**src/rtl/fitbit_step_tracker.sv**
```systemverilog
// fitbit_step_tracker: step total, per-second step rate and activity streaks driven by a synchronized slow clock
module fitbit_step_tracker #(
  parameter int TOTAL_MAX     = 9999,
  parameter int RATE_W        = 8,
  parameter int ACTIVE_THRESH = 2
) (
  input  logic              otherclk,
  input  logic              reset,
  input  logic              slowclk,
  input  logic              step_in,
  output logic [13:0]       total_steps,
  output logic              total_sat,
  output logic [RATE_W-1:0] steps_last_sec,
  output logic              sec_tick,
  output logic              rate_valid,
  output logic [7:0]        active_streak,
  output logic [7:0]        best_streak
);
  typedef enum logic {WAIT_SYNC, RUN} state_t;
  state_t state;
  logic [2:0] slow_sy, step_sy;
  logic slow_rise, step_rise, active;
  logic [RATE_W-1:0] win, win_inc, close_cnt;
  logic [13:0] total_nxt;
  logic [7:0] streak_nxt;
  always_comb begin
    win_inc    = &win ? win : win + 1'b1;
    close_cnt  = step_rise ? win_inc : win;
    total_nxt  = (step_rise && total_steps != 14'(TOTAL_MAX)) ? total_steps + 14'd1 : total_steps;
    active     = int'(close_cnt) >= ACTIVE_THRESH;
    streak_nxt = !active ? 8'd0 : (&active_streak ? active_streak : active_streak + 8'd1);
  end
  // edge pulses are registered so outputs update three edges after first sample
  always_ff @(posedge otherclk) begin
    if (reset) begin
      state          <= WAIT_SYNC;
      slow_sy        <= '0;
      step_sy        <= '0;
      slow_rise      <= 1'b0;
      step_rise      <= 1'b0;
      win            <= '0;
      total_steps    <= '0;
      total_sat      <= 1'b0;
      steps_last_sec <= '0;
      sec_tick       <= 1'b0;
      rate_valid     <= 1'b0;
      active_streak  <= '0;
      best_streak    <= '0;
    end else begin
      slow_sy     <= {slow_sy[1:0], slowclk};
      step_sy     <= {step_sy[1:0], step_in};
      slow_rise   <= slow_sy[1] & ~slow_sy[2];
      step_rise   <= step_sy[1] & ~step_sy[2];
      total_steps <= total_nxt;
      total_sat   <= total_sat | (total_nxt == 14'(TOTAL_MAX));
      sec_tick    <= 1'b0;
      if (state == WAIT_SYNC) begin
        if (slow_rise) begin
          state <= RUN;
          win   <= '0;
        end
      end else if (slow_rise) begin
        steps_last_sec <= close_cnt;
        win            <= '0;
        sec_tick       <= 1'b1;
        rate_valid     <= 1'b1;
        active_streak  <= streak_nxt;
        best_streak    <= streak_nxt > best_streak ? streak_nxt : best_streak;
      end else begin
        win <= close_cnt;
      end
    end
  end
endmodule

```
**config.mk**
```make
export PLATFORM = asap7
export DESIGN_NAME = fitbit_step_tracker
export DESIGN_NICKNAME = d
export VERILOG_FILES = /design/src/rtl/fitbit_step_tracker.sv
export SDC_FILE = /design/constraint.sdc
export NUM_CORES = 1
export LEC_CHECK = 0
export BUFFER_PORTS_ARGS = -buffer_cell BUFx2_ASAP7_75t_R
export CELL_PAD_IN_SITES_DETAIL_PLACEMENT = 0
export CELL_PAD_IN_SITES_GLOBAL_PLACEMENT = 1
export CORE_ASPECT_RATIO = 1.2
export CORE_UTILIZATION = 50
export CORNER = TC
export CTS_CLUSTER_SIZE = 25
export DETAILED_ROUTE_END_ITERATION = 8
export GPL_ROUTABILITY_DRIVEN = 0
export PLACE_DENSITY_LB_ADDON = 0.08
export SKIP_LAST_GASP = 1
export SYNTH_ARGS = -nofsm -noshare
export SYNTH_HDL_FRONTEND = slang
export SYNTH_SLANG_ARGS = --single-unit
```
**constraint.sdc**
```tcl
# times in ps, capacitances in fF
create_clock -name otherclk -period 1000 [get_ports otherclk]
set_input_delay 150 -clock otherclk [delete_from_list [all_inputs] [get_ports otherclk]]
set_output_delay 150 -clock otherclk [all_outputs]
set_load 3 [all_outputs]
```
**Word level (Yosys, flattened, before mapping)**

Index checks and enable logic that the tools add are counted.

- Output and inout port bits: 41
- Register bits after elaboration: 58
- Word-level logic and storage cells: 43

- Equality and inequality tests: 2
- Mux-type cells: 10
- Bitwise gates (word level): 6
- Order comparisons: 2
- Reductions and logical operators: 7
- $add $sub $neg: 3

Operators by type and width:

| operator | number |
|---|---|
| $mux W8 | 7 |
| $add A8 B1 Y8 const B | 2 |
| $reduce_and A8 Y1 | 2 |
| $add A14 B1 Y14 const B | 1 |
| $eq A14 B14 Y1 const B | 1 |
| $mux W14 | 1 |
| $ne A14 B14 Y1 const B | 1 |
| $ge A8 B2 Y1 const B | 1 |
| $gt A8 B8 Y1 | 1 |
| $not A1 Y1 | 3 |
| $reduce_and A3 Y1 | 1 |
| $and A1 B1 Y1 | 2 |
| $mux W1 | 2 |
| $reduce_and A2 Y1 | 1 |
| $reduce_bool A2 Y1 | 1 |
| $reduce_or A2 Y1 | 1 |
| $logic_and A1 B1 Y1 | 1 |
| $or A1 B1 Y1 | 1 |

**Longest topological paths before layout**

Gate-level depths: netlist of the first run.

- Depth after elaboration: 7
- Gate-level depth with buffers: 11
- Gate-level depth less buffers: 9

**Worst setup path before layout of the first run**

Ideal clock, no wire load.

- Kind: register to register
- From: register win[2]
- To: register best_streak[0]
- Data arrival time: 406.7 ps
- Data required time: 982.2 ps
- Cell stages (with the launch flop): 12
- Path slack: 575.5 ps
- Setup time: 17.8 ps
- Path through: DFFHQNx1 BUFx6f OR5x1 OR5x1 AO22x2 OR3x1 BUFx6f AO22x1 AO22x1 AO211x2 NAND2x2 AO21x2

- Cells in the longest elaborated chain, start to end: 7

RTL lines:

| what | RTL line | source |
|---|---|---|
| start: declaration | 23 | `logic [RATE_W-1:0] win, win_inc, close_cnt;` |
| start signal: assignment | 70 | `win <= close_cnt;` |
| $add A8 B1 Y8 or $reduce_and A8 Y1 (tied branches) | 27 | `win_inc = &win ? win : win + 1'b1;` |
| $mux W8 | 27 |  |
| $mux W8 (*) | 28 | `close_cnt = step_rise ? win_inc : win;` |
| $ge A8 B2 Y1 (*) | 30 | `active = int'(close_cnt) >= ACTIVE_THRESH;` |
| $mux W8 (*) | 31 | `streak_nxt = !active ? 8'd0 : (&active_streak ? active_streak : active_streak + 8'd1);` |
| $gt A8 B8 Y1 | 68 | `best_streak <= streak_nxt > best_streak ? streak_nxt : best_streak;` |
| $reduce_and A3 Y1 (no line) | - |  |
| end signal: assignment | 68 |  |
| end: declaration | 17 | `output logic [7:0] best_streak` |

Every way passes the cells marked *; elsewhere a longest branch is shown, timed or not.
A chain may end at the register's enable or synchronous reset.

**Worst setup path in the final report of the first run**

- From: register win[0]
- To: register best_streak[2]

The elaborated chain is that of the path after synthesis.

==> reports/results.ini, run 1 <==
[floorplanning]
dieHeight_um=12.7
rows=39
initial_core_util_pct=51.1
coreArea_sq_um=93.8
dieArea_sq_um=139
die_x_um=10.9
io-pin-count=45

[synth]
yosysTopAreaCell=DFFHQNx1
synth.ff_latch_count=58
syn_inst=387
synth_flop_cell=DFFHQNx1
synth_top_cells_by_count=DFFHQNx1 (58), INVx1 (50), NOR2x1 (32), AND2x2 (28)
synth_top_area_share_pct=35.3
synth.avg_cell_area_sq_um=0.124
synth.most_common_cell=DFFHQNx1
synthTopCellsByArea=DFFHQNx1 (35%), NOR2x1 (5.8%), AND2x2 (5.1%)
async_flop_share_pct=0
synth_area_sq_um=47.9
ys_types=37
postSynthNetCount=391
ys_seq_area_share_pct=35.3
yosysWarnings=1

[routing]
num_vias=3440
routed_wl_um=905
wire_per_inst_um=1.80
drc=0
wl_m2_um=368
top_layer_used=M5
drt_iter0_markers=122
drt_pass1_iterations=3
dr_wl_m4_um=46
vias_per_cell=6.83
drtAntennaViolNets=0
wl_m3_um=454

[clock_network]
cts_tree=built
clock_latency_ps=65
cts_made_buffers=9
path_clk_slew_ps=37
postCtsHoldBufs=0
cts_root_buffer=BUFx2
clockBufferDepth=2
h-tree-depth=3
cts_setup_buffers=0
cts_sinks=58
cts_resized=0

[power_and_ir_drop]
irDropWorstVdd_v=0.00117
p_per_area_nw_per_um2=2670
cellLeakagePower_nw=53.9

[min_path]
hold_class=flip-flop to flip-flop
hold_depth=1

[worst_setup_path]
r2r_cells=9
critical_path_arrival_ps=559
timing.rr.start=win[0]$_SDFFE_PP0P_
cpPeakStageDelay_ps=83
cpMaxStageDelayCell=DFFHQNx1
critical_path_class=flip-flop to flip-flop
endpoint=best_streak[2]$_SDFFE_PP0P_
crit_fanout=20
required_ps=1053
end_kind=flip-flop
crit_chain=OR5x1 -> OR4x1 -> AOI21x1 -> OR3x1 -> AO221x1 -> AO22x1 -> AO211x2 -> AND5x1 -> AO21x2
reg2reg_to=best_streak[2]$_SDFFE_PP0P_
cp-start-kind=flip-flop
crit_start=win[0]$_SDFFE_PP0P_
reg2reg_setup_slack_ps=494

[timing]
grt_setup_unrepaired=no
hold_violations=0
maxSlewViolCount=0
maxSlewHeadroom_pct=48.2
max_freq_mhz=1980
timing.final.crit_share_pct=50.6
period_needed_ps=506
skew_ps=6.02
setup_violations=0
worst_pin_slew_ps=166
fin_tns_setup_ps=0

[outcome]
status=completed

[layout]
final_cells=504
final_layout_size_suffix_gt1_share_pct=35.0
syn2layout_area_growth_pct=13.2
fillers=548
antenna_cells=0
final_nets=425

[placement]
post-dp-hpwl_um=661
dp.cells=488
port_buffers=44

[grt]
grt.overflow.total=0
first_global_vias=3210
track_usage_pct=8.07
grt_pass1_wl_um=1460
grt_start_max_net_pins=42

[flow_run]
maxCapViolations=0

==> through the flow <==
step	setup WS, ps	cell area (sq um)	power [mW]	util (%)	hold WS [ps]
6_report	494	54.3	0.145	57.8	47.5
2_1_floorplan	576	47.9	0.0766	-	48.9
4_1_cts	497	54.3	0.145	57.8	48.0
3_3_place_gp	506	51.7	0.0769	55.1	49.0
3_5_place_dp	499	51.7	0.0769	55.1	49.1
5_1_grt	481	54.3	0.148	57.8	49.5
==> worst max-delay path: cells and delay by family (launching register included) <==
family	cells	cell delay [ps]
flops	1	83
compound gates	5	174
simple gates	4	234
==> worst min path at each step <==
| stage | from | endpoint | slack, ps |
|---|---|---|---|
| 3_3_place_gp | slow_sy[0]$_SDFF_PP0_ | slow_sy[1]$_SDFF_PP0_ | 49 |
| 6_report | slow_sy[0]$_SDFF_PP0_ | slow_sy[1]$_SDFF_PP0_ | 48 |
| 2_1_floorplan | slow_sy[0]$_SDFF_PP0_ | slow_sy[1]$_SDFF_PP0_ | 49 |
| 4_1_cts | slow_sy[0]$_SDFF_PP0_ | slow_sy[1]$_SDFF_PP0_ | 48 |
| 3_5_place_dp | slow_sy[0]$_SDFF_PP0_ | slow_sy[1]$_SDFF_PP0_ | 49 |
| 5_1_grt | slow_sy[0]$_SDFF_PP0_ | slow_sy[1]$_SDFF_PP0_ | 50 |
==> layout by cell type (no fill, tap or decap), drive strengths merged, types with 2 or more instances in the layout <==
cell and count:
AND2 28, AND3 15, AND4 4, AND5 10, AO21 29, AO211 2, AO22 3, AO221 2
AOI21 5, AOI211 4, AOI22 2, BUF 57, DFFHQN 58, INV 53, NAND2 24, NAND3 3
NOR2 32, NOR3 5, OA21 7, OA211 21, OAI21 12, OR2 10, OR3 11, OR4 8
OR5 6, XNOR2 8
==> flip-flops by register name, indices dropped and copies added (netlist names) <==
register	cells
total_steps	14
slow_rise	1
win	8
step_rise	1
best_streak	8
step_sy	3
slow_sy	3
rate_valid	1
total_sat	1
active_streak	8
steps_last_sec	8
state	1
sec_tick	1
==> per-layer routing <==
metal	vias to the layer above	GRT usage, %
M7	-	0
M6	0	0
M5	0	3.37
M4	47	2.43
M3	137	16.5
M2	1853	17.0
M1	1403	-
==> kinds of logic after synthesis <==
logic type	count (synthesis)	synth area share (%)
DFF	58	35.3
and+or+nand+nor	156	31.2
adders and majority gates	1	0.274
xor gates and xnor gates	8	2.68
buffers and inverters	72	8.28
AOI/OAI and AO/OA	92	22.3
==> power by group <==
group          internal (mW)  total, mW  switching, mW
registers             0.0687     0.0695       0.000819
clock network         0.0409     0.0710         0.0301
logic                0.00153    0.00427        0.00270
==> area by class of cell <==
cell class	count	area (sq um)	share of cell area [%]
repair buffers	45	3.30	6.07
multi-input cells	257	27.0	49.8
clock buffers	12	1.97	3.63
clock inverters	4	0.583	1.07
well taps	78	2.27	4.19
inverters	50	2.19	4.03
flip-flops and latches	58	16.9	31.2
Note: power is estimated with default switching activity, not from simulation.
==> run 2, diff against run 1 <==
--- a/config.mk
+++ b/config.mk
@@ -9,7 +9,7 @@
 export CELL_PAD_IN_SITES_DETAIL_PLACEMENT = 0
 export CELL_PAD_IN_SITES_GLOBAL_PLACEMENT = 1
 export CORE_ASPECT_RATIO = 1.2
-export CORE_UTILIZATION = 50
+export CORE_UTILIZATION = 46
 export CORNER = TC
 export CTS_CLUSTER_SIZE = 25
 export DETAILED_ROUTE_END_ITERATION = 8
==> constraint.sdc (replaced) <==
# times in ps, capacitances in fF
create_clock -name otherclk -period 515 [get_ports otherclk]
set_input_delay 77.25 -clock otherclk [delete_from_list [all_inputs] [get_ports otherclk]]
set_output_delay 77.25 -clock otherclk [all_outputs]
set_load 3 [all_outputs]
==> run 2 against run 1 <==
  * Combinational power grew 110%
  * Wire length grew 2.8%
  * Hold slack lost 16 ps
  * Worst setup slack lost 450 ps
  * Sequential share of layout area shrank 0.26 points
  * Critical path depth is the same
  * Final cell count grew 2.6%
  * Design area grew 0.83%
  * Sequential power grew 94%
  * Die area grew 7.2%
  * Fmax grew 8.1%
==> reports/results.ini, run 2 (synthesized netlist as in run 1, its figures left out) <==
[placement]
place_ws_ps=48.0  ; -451 ps
port_buffers=44  ; unchanged
post-dp-hpwl_um=681  ; +3.0%

[power_and_ir_drop]
irDropWorstVdd_v=0.00159  ; +36%
finalPower_mw=0.270  ; +86%
cellLeakagePower_nw=55.3  ; +2.6%
p_per_area_nw_per_um2=4930  ; +85%

[clock_network]
cts_root_buffer=BUFx4
clockBufferDepth=2  ; unchanged
postCtsHoldBufs=0  ; unchanged
cts_tree=built
clock_latency_ps=63  ; -2 ps
cts_resized=0  ; unchanged
h-tree-depth=3  ; unchanged
path_clk_slew_ps=23  ; -15 ps
cts_setup_buffers=0  ; unchanged
cts_made_buffers=9  ; unchanged
cts_sinks=58  ; unchanged

[routing]
routed_wl_um=930  ; +2.8%
num_vias=3515  ; +2.2%
drtAntennaViolNets=0  ; unchanged
drt_pass1_iterations=4  ; +1
wl_m2_um=369  ; +0.27%
dr_wl_m4_um=64  ; +39%
drt_iter0_markers=51  ; -58%
drc=0  ; unchanged
wl_m3_um=455  ; +0.22%
wire_per_inst_um=1.80  ; +0.18%
vias_per_cell=6.80  ; -0.39%

[worst_setup_path]
crit_chain=OR5x1 -> OR5x1 -> AO22x2 -> OR3x1 -> AO221x1 -> OA21x2 -> AOI21x1 -> AND5x1 -> AO21x2
cp_top_family=simple AND/OR/NAND/NOR gates
critical_path_class=flip-flop to flip-flop
crit_fanout=13  ; -35%
required_ps=566  ; -487 ps
cp_common_cell=OR5x1
end_kind=flip-flop
cpMaxStageDelayCell=DFFHQNx1
cpPeakStageDelay_ps=72  ; -12 ps
critical_path_arrival_ps=519  ; -40 ps
crit_buf_inv=0  ; unchanged
reg2reg_setup_slack_ps=47  ; -447 ps
cp-start-kind=flip-flop

[grt]
m4_usage_pct=2.79  ; +0.36 points
grt.overflow.total=0  ; unchanged
m3_usage_pct=15.7  ; -0.86 points
m2_usage_pct=17.1  ; +0.069 points
first_global_vias=3341  ; +4.1%
grt_pass1_wl_um=1510  ; +3.5%
track_usage_pct=7.93  ; -0.14 points
grt_start_max_net_pins=28  ; -33%
grt.busiest_layer=M2

[layout]
layout_commonest_cell=DFFHQNx1
top_register=total_steps
finish.utilization_pct=53.2  ; -4.6 points
final_nets=434  ; +2.1%
most-common-layout-cells=DFFHQNx1 (58), INVx1 (50), BUFx2 (44), NOR2x1 (32), AND2x2 (28)
final_layout_size_suffix_gt1_share_pct=36.3  ; +1.3 points
largest_register_ffs=14  ; unchanged
syn2layout_area_growth_pct=14.2
antenna_cells=0  ; unchanged

[timing]
maxSlewHeadroom_pct=45.6  ; -2.6 points
skew_ps=4.55  ; -1.47 ps
worst_pin_slew_ps=174  ; +8.20 ps
setup_violations=0  ; unchanged
fin_tns_setup_ps=0  ; unchanged
timing.final.crit_share_pct=90.8  ; +40 points
hold_violations=0  ; unchanged
period_needed_ps=468  ; -37.9 ps
setup_slack_ps=47.2  ; -447 ps
hold_slack_ps=31.4  ; -16.1 ps
maxSlewViolCount=0  ; unchanged
max_freq_mhz=2140  ; +8.1%
grt_setup_unrepaired=no

[floorplanning]
die_x_um=11.3  ; +3.5%
dieArea_sq_um=149  ; +7.2%
rows=41  ; +5.1%
coreArea_sq_um=103  ; +9.6%
initial_core_util_pct=46.6  ; -4.5 points
dieHeight_um=13.2  ; +3.6%
io-pin-count=45  ; unchanged

[min_path]
hold_class=input pin to flip-flop

[flow_run]
maxCapViolations=0  ; unchanged

[outcome]
status=completed

[run 2: changes by cell type in the layout (fill, tap and decap cells not counted), sizes merged]
| cell | change |
|---|---|
| BUF | +9 |
| CKINVDC | -1 |
| INV | +1 |
[run 2: per-layer routing]
| metal | part of all wire [%] | up-vias |
|---|---|---|
| M7 | 0 | - |
| M6 | 0 | 0 |
| M5 | 4.3 | 0 |
| M4 | 6.9 | 42 |
| M3 | 49 | 160 |
| M2 | 40 | 1892 |
| M1 | - | 1421 |
[run 2: stage by stage]
stage / cells / area (sq um)
global placement: 501 / 52.6
CTS: 517 / 54.7
global route: 517 / 54.7
floorplan: 387 / 47.9
detailed placement: 501 / 52.6
finish: 517 / 54.7
[run 2: path summary, 6_finish.rpt]
check,end,cells past startpoint,from
worst min-delay path,step_sy[0]$_SDFF_PP0_,2,step_in
worst min register to register,slow_sy[1]$_SDFF_PP0_,1,slow_sy[0]$_SDFF_PP0_
worst max register to register,best_streak[2]$_SDFFE_PP0P_,9,win[1]$_SDFFE_PP0P_
worst max-delay path,best_streak[2]$_SDFFE_PP0P_,9,win[1]$_SDFFE_PP0P_
[run 2: layout make-up]
class	count	area (sq um)
multi-input combinational	257	27.0
clock buffer	12	1.76
tap	82	2.39
inverter	50	2.19
fill	576	48.1
clock inverter	4	0.335
timing repair buffer	54	4.08
sequential	58	16.9
[run 2: worst register-to-register path: stages, from the launching register on]
cell and delay (ps):
DFFHQNx1 72, OR5x1 65, OR5x1 59, AO22x2 34
OR3x1 59, AO221x1 43, OA21x2 20, AOI21x1 35
AND5x1 51, AO21x2 19
[run 2: power breakdown]
part | internal, mW | switching, mW
combinational | 0.00329 | 0.00570
clock | 0.0704 | 0.0550
sequential | 0.134 | 0.00130
total | 0.207 | 0.0620
==> run 3, diff against run 2 <==
--- a/config.mk
+++ b/config.mk
@@ -9,8 +9,9 @@
 export CELL_PAD_IN_SITES_DETAIL_PLACEMENT = 0
 export CELL_PAD_IN_SITES_GLOBAL_PLACEMENT = 1
 export CORE_ASPECT_RATIO = 1.2
-export CORE_UTILIZATION = 46
+export CORE_UTILIZATION = 47
 export CORNER = TC
+export CTS_BUF_LIST = BUFx2_ASAP7_75t_R
 export CTS_CLUSTER_SIZE = 25
 export DETAILED_ROUTE_END_ITERATION = 8
 export GPL_ROUTABILITY_DRIVEN = 0
==> run 3 against run 2 <==
  * Clock skew grew 1.1 ps
  * Largest cell class unchanged
  * Critical path depth did not move
  * Clock-buffer cell count fell by 3
  * Utilization is 0.94 points higher
  * Wire length decreased by 1.4%
==> reports/results.ini, run 3 (synthesized netlist as in run 1, its figures left out) <==
[timing]
grt_setup_unrepaired=no
hold_violations=0  ; unchanged
maxSlewViolCount=0  ; unchanged
fin_tns_setup_ps=0  ; unchanged
timing.final.crit_share_pct=92.5  ; +1.7 points
setup_violations=0  ; unchanged
skew_ps=5.61  ; +1.06 ps
max_freq_mhz=2100  ; -1.8%
hold_slack_ps=30.1  ; -1.34 ps
maxSlewHeadroom_pct=57.6  ; +12 points
worst_pin_slew_ps=136  ; -38.3 ps
period_needed_ps=476  ; +8.53 ps

[routing]
wire_per_inst_um=1.78  ; -1.0%
vias_per_cell=6.70  ; -1.5%
wl_m3_um=480  ; +5.5%
drt_iter0_markers=55  ; +7.8%
wl_m2_um=346  ; -6.2%
top_layer_used=M5
routed_wl_um=917  ; -1.4%
num_vias=3448  ; -1.9%
drt_pass1_iterations=3  ; -1
drc=0  ; unchanged
dr_wl_m4_um=53  ; -17%
drtAntennaViolNets=0  ; unchanged

[clock_network]
path_clk_slew_ps=29  ; +6 ps
cts_made_buffers=9  ; unchanged
clockBufferDepth=2  ; unchanged
cts_tree=built
h-tree-depth=3  ; unchanged
cts_resized=0  ; unchanged
clock_latency_ps=63  ; about the same
cts_setup_buffers=0  ; unchanged
cts_root_buffer=BUFx2
postCtsHoldBufs=0  ; unchanged
cts_sinks=58  ; unchanged

[worst_setup_path]
crit_buf_inv=0  ; unchanged
critical_path_class=flip-flop to flip-flop
cp-start-kind=flip-flop
crit_chain=OR5x1 -> OR4x1 -> AOI21x1 -> OR3x1 -> AO221x1 -> AO22x1 -> AO211x2 -> AND5x1 -> AO21x2
required_ps=566  ; about the same
cpPeakStageDelay_ps=66  ; -5 ps
cpMaxStageDelayCell=DFFHQNx1
critical_path_arrival_ps=527  ; +8 ps
cp_top_family=simple AND/OR/NAND/NOR gates
end_kind=flip-flop
crit_fanout=15  ; +2

[floorplanning]
dieArea_sq_um=147  ; -1.8%
coreArea_sq_um=99.1  ; -3.6%
die_x_um=11.2  ; -0.87%
io-pin-count=45  ; unchanged
rows=40  ; -2.4%
initial_core_util_pct=48.3  ; +1.7 points
dieHeight_um=13.1  ; -0.90%

[placement]
post-dp-hpwl_um=691  ; +1.5%
dpl-instance-area_sq_um=52.7  ; +0.22%
port_buffers=44  ; unchanged

[layout]
top_register=total_steps
layout.area.seq_sq_um=16.9  ; unchanged
multi_input_area_sq_um=27.0  ; unchanged
post-route-cell-area_sq_um=53.7  ; -1.9%
largest_register_ffs=14  ; unchanged
final_nets=436  ; +0.46%
layout_commonest_cell=DFFHQNx1
fillers=588  ; +2.1%
most-common-layout-cells=DFFHQNx1 (58), BUFx2 (53), INVx1 (50), NOR2x1 (32), AND2x2 (28)
finish.utilization_pct=54.2  ; +0.94 points
final_layout_size_suffix_gt1_share_pct=36.3  ; unchanged
antenna_cells=0  ; unchanged
syn2layout_area_growth_pct=12.0

[outcome]
status=completed

[power_and_ir_drop]
cellLeakagePower_nw=53.8  ; -2.7%
p_per_area_nw_per_um2=3930  ; -20%
irDropWorstVdd_v=0.00124  ; -22%
finalPower_mw=0.211  ; -22%

[grt]
grt_pass1_wl_um=1480  ; -2.1%
first_global_vias=3268  ; -2.2%
track_usage_pct=7.93  ; about the same
grt_start_max_net_pins=22  ; -21%
grt.overflow.total=0  ; unchanged

[flow_run]
maxCapViolations=0  ; unchanged

[min_path]
hold_class=input pin to flip-flop

run 3: changes by cell type in the layout (fill, tap and decap cells not counted), sizes merged:
cell	before	now
INV	54	55
BUF	66	65
run 3: area by class of cell:
class	count	area share, %
clock buffer	9	1.22
clock inverter	5	0.570
inverter	50	4.07
multi-input combinational	257	50.4
sequential	58	31.5
tap	80	4.34
timing repair buffer	56	7.93
run 3: power by group:
part / internal (mW) / switching (mW) / leakage (nW)
Clock: 0.0202 / 0.0471 / 0.895
Combinational: 0.00329 / 0.00567 / 40.2
Sequential: 0.134 / 0.00124 / 12.7
run 3: stage by stage:
step | worst slack (ps) | cells
floorplan | 90.5 | 387
global placement | 53.1 | 501
detailed placement | 46.6 | 501
CTS | 42.5 | 515
global route | 30.8 | 515
finish | 38.7 | 515
run 3: worst paths after layout:
path,slack (ps),depth (start not counted),endpoint,start
max,39,9,best_streak[6]$_SDFFE_PP0P_,win[5]$_SDFFE_PP0P_
min,30,2,step_sy[0]$_SDFF_PP0_,step_in
max reg2reg,39,9,best_streak[6]$_SDFFE_PP0P_,win[5]$_SDFFE_PP0P_
min reg2reg,49,1,slow_rise$_SDFF_PP0_,slow_sy[2]$_SDFF_PP0_
run 3: metal layers:
metal	global-route usage, %	vias up
M3	17.3	138
M4	2.78	40
M5	2.99	0
M2	15.3	1847
M6	0	0
M7	0	-
M1	-	1423
run 3: worst register-to-register path, stage by stage, from the launching register on:
cell      delay (ps)
DFFHQNx1          66
OR5x1             60
OR4x1             54
AOI21x1           30
OR3x1             62
AO221x1           55
AO22x1            28
AO211x2           44
AND5x1            47
AO21x2            19
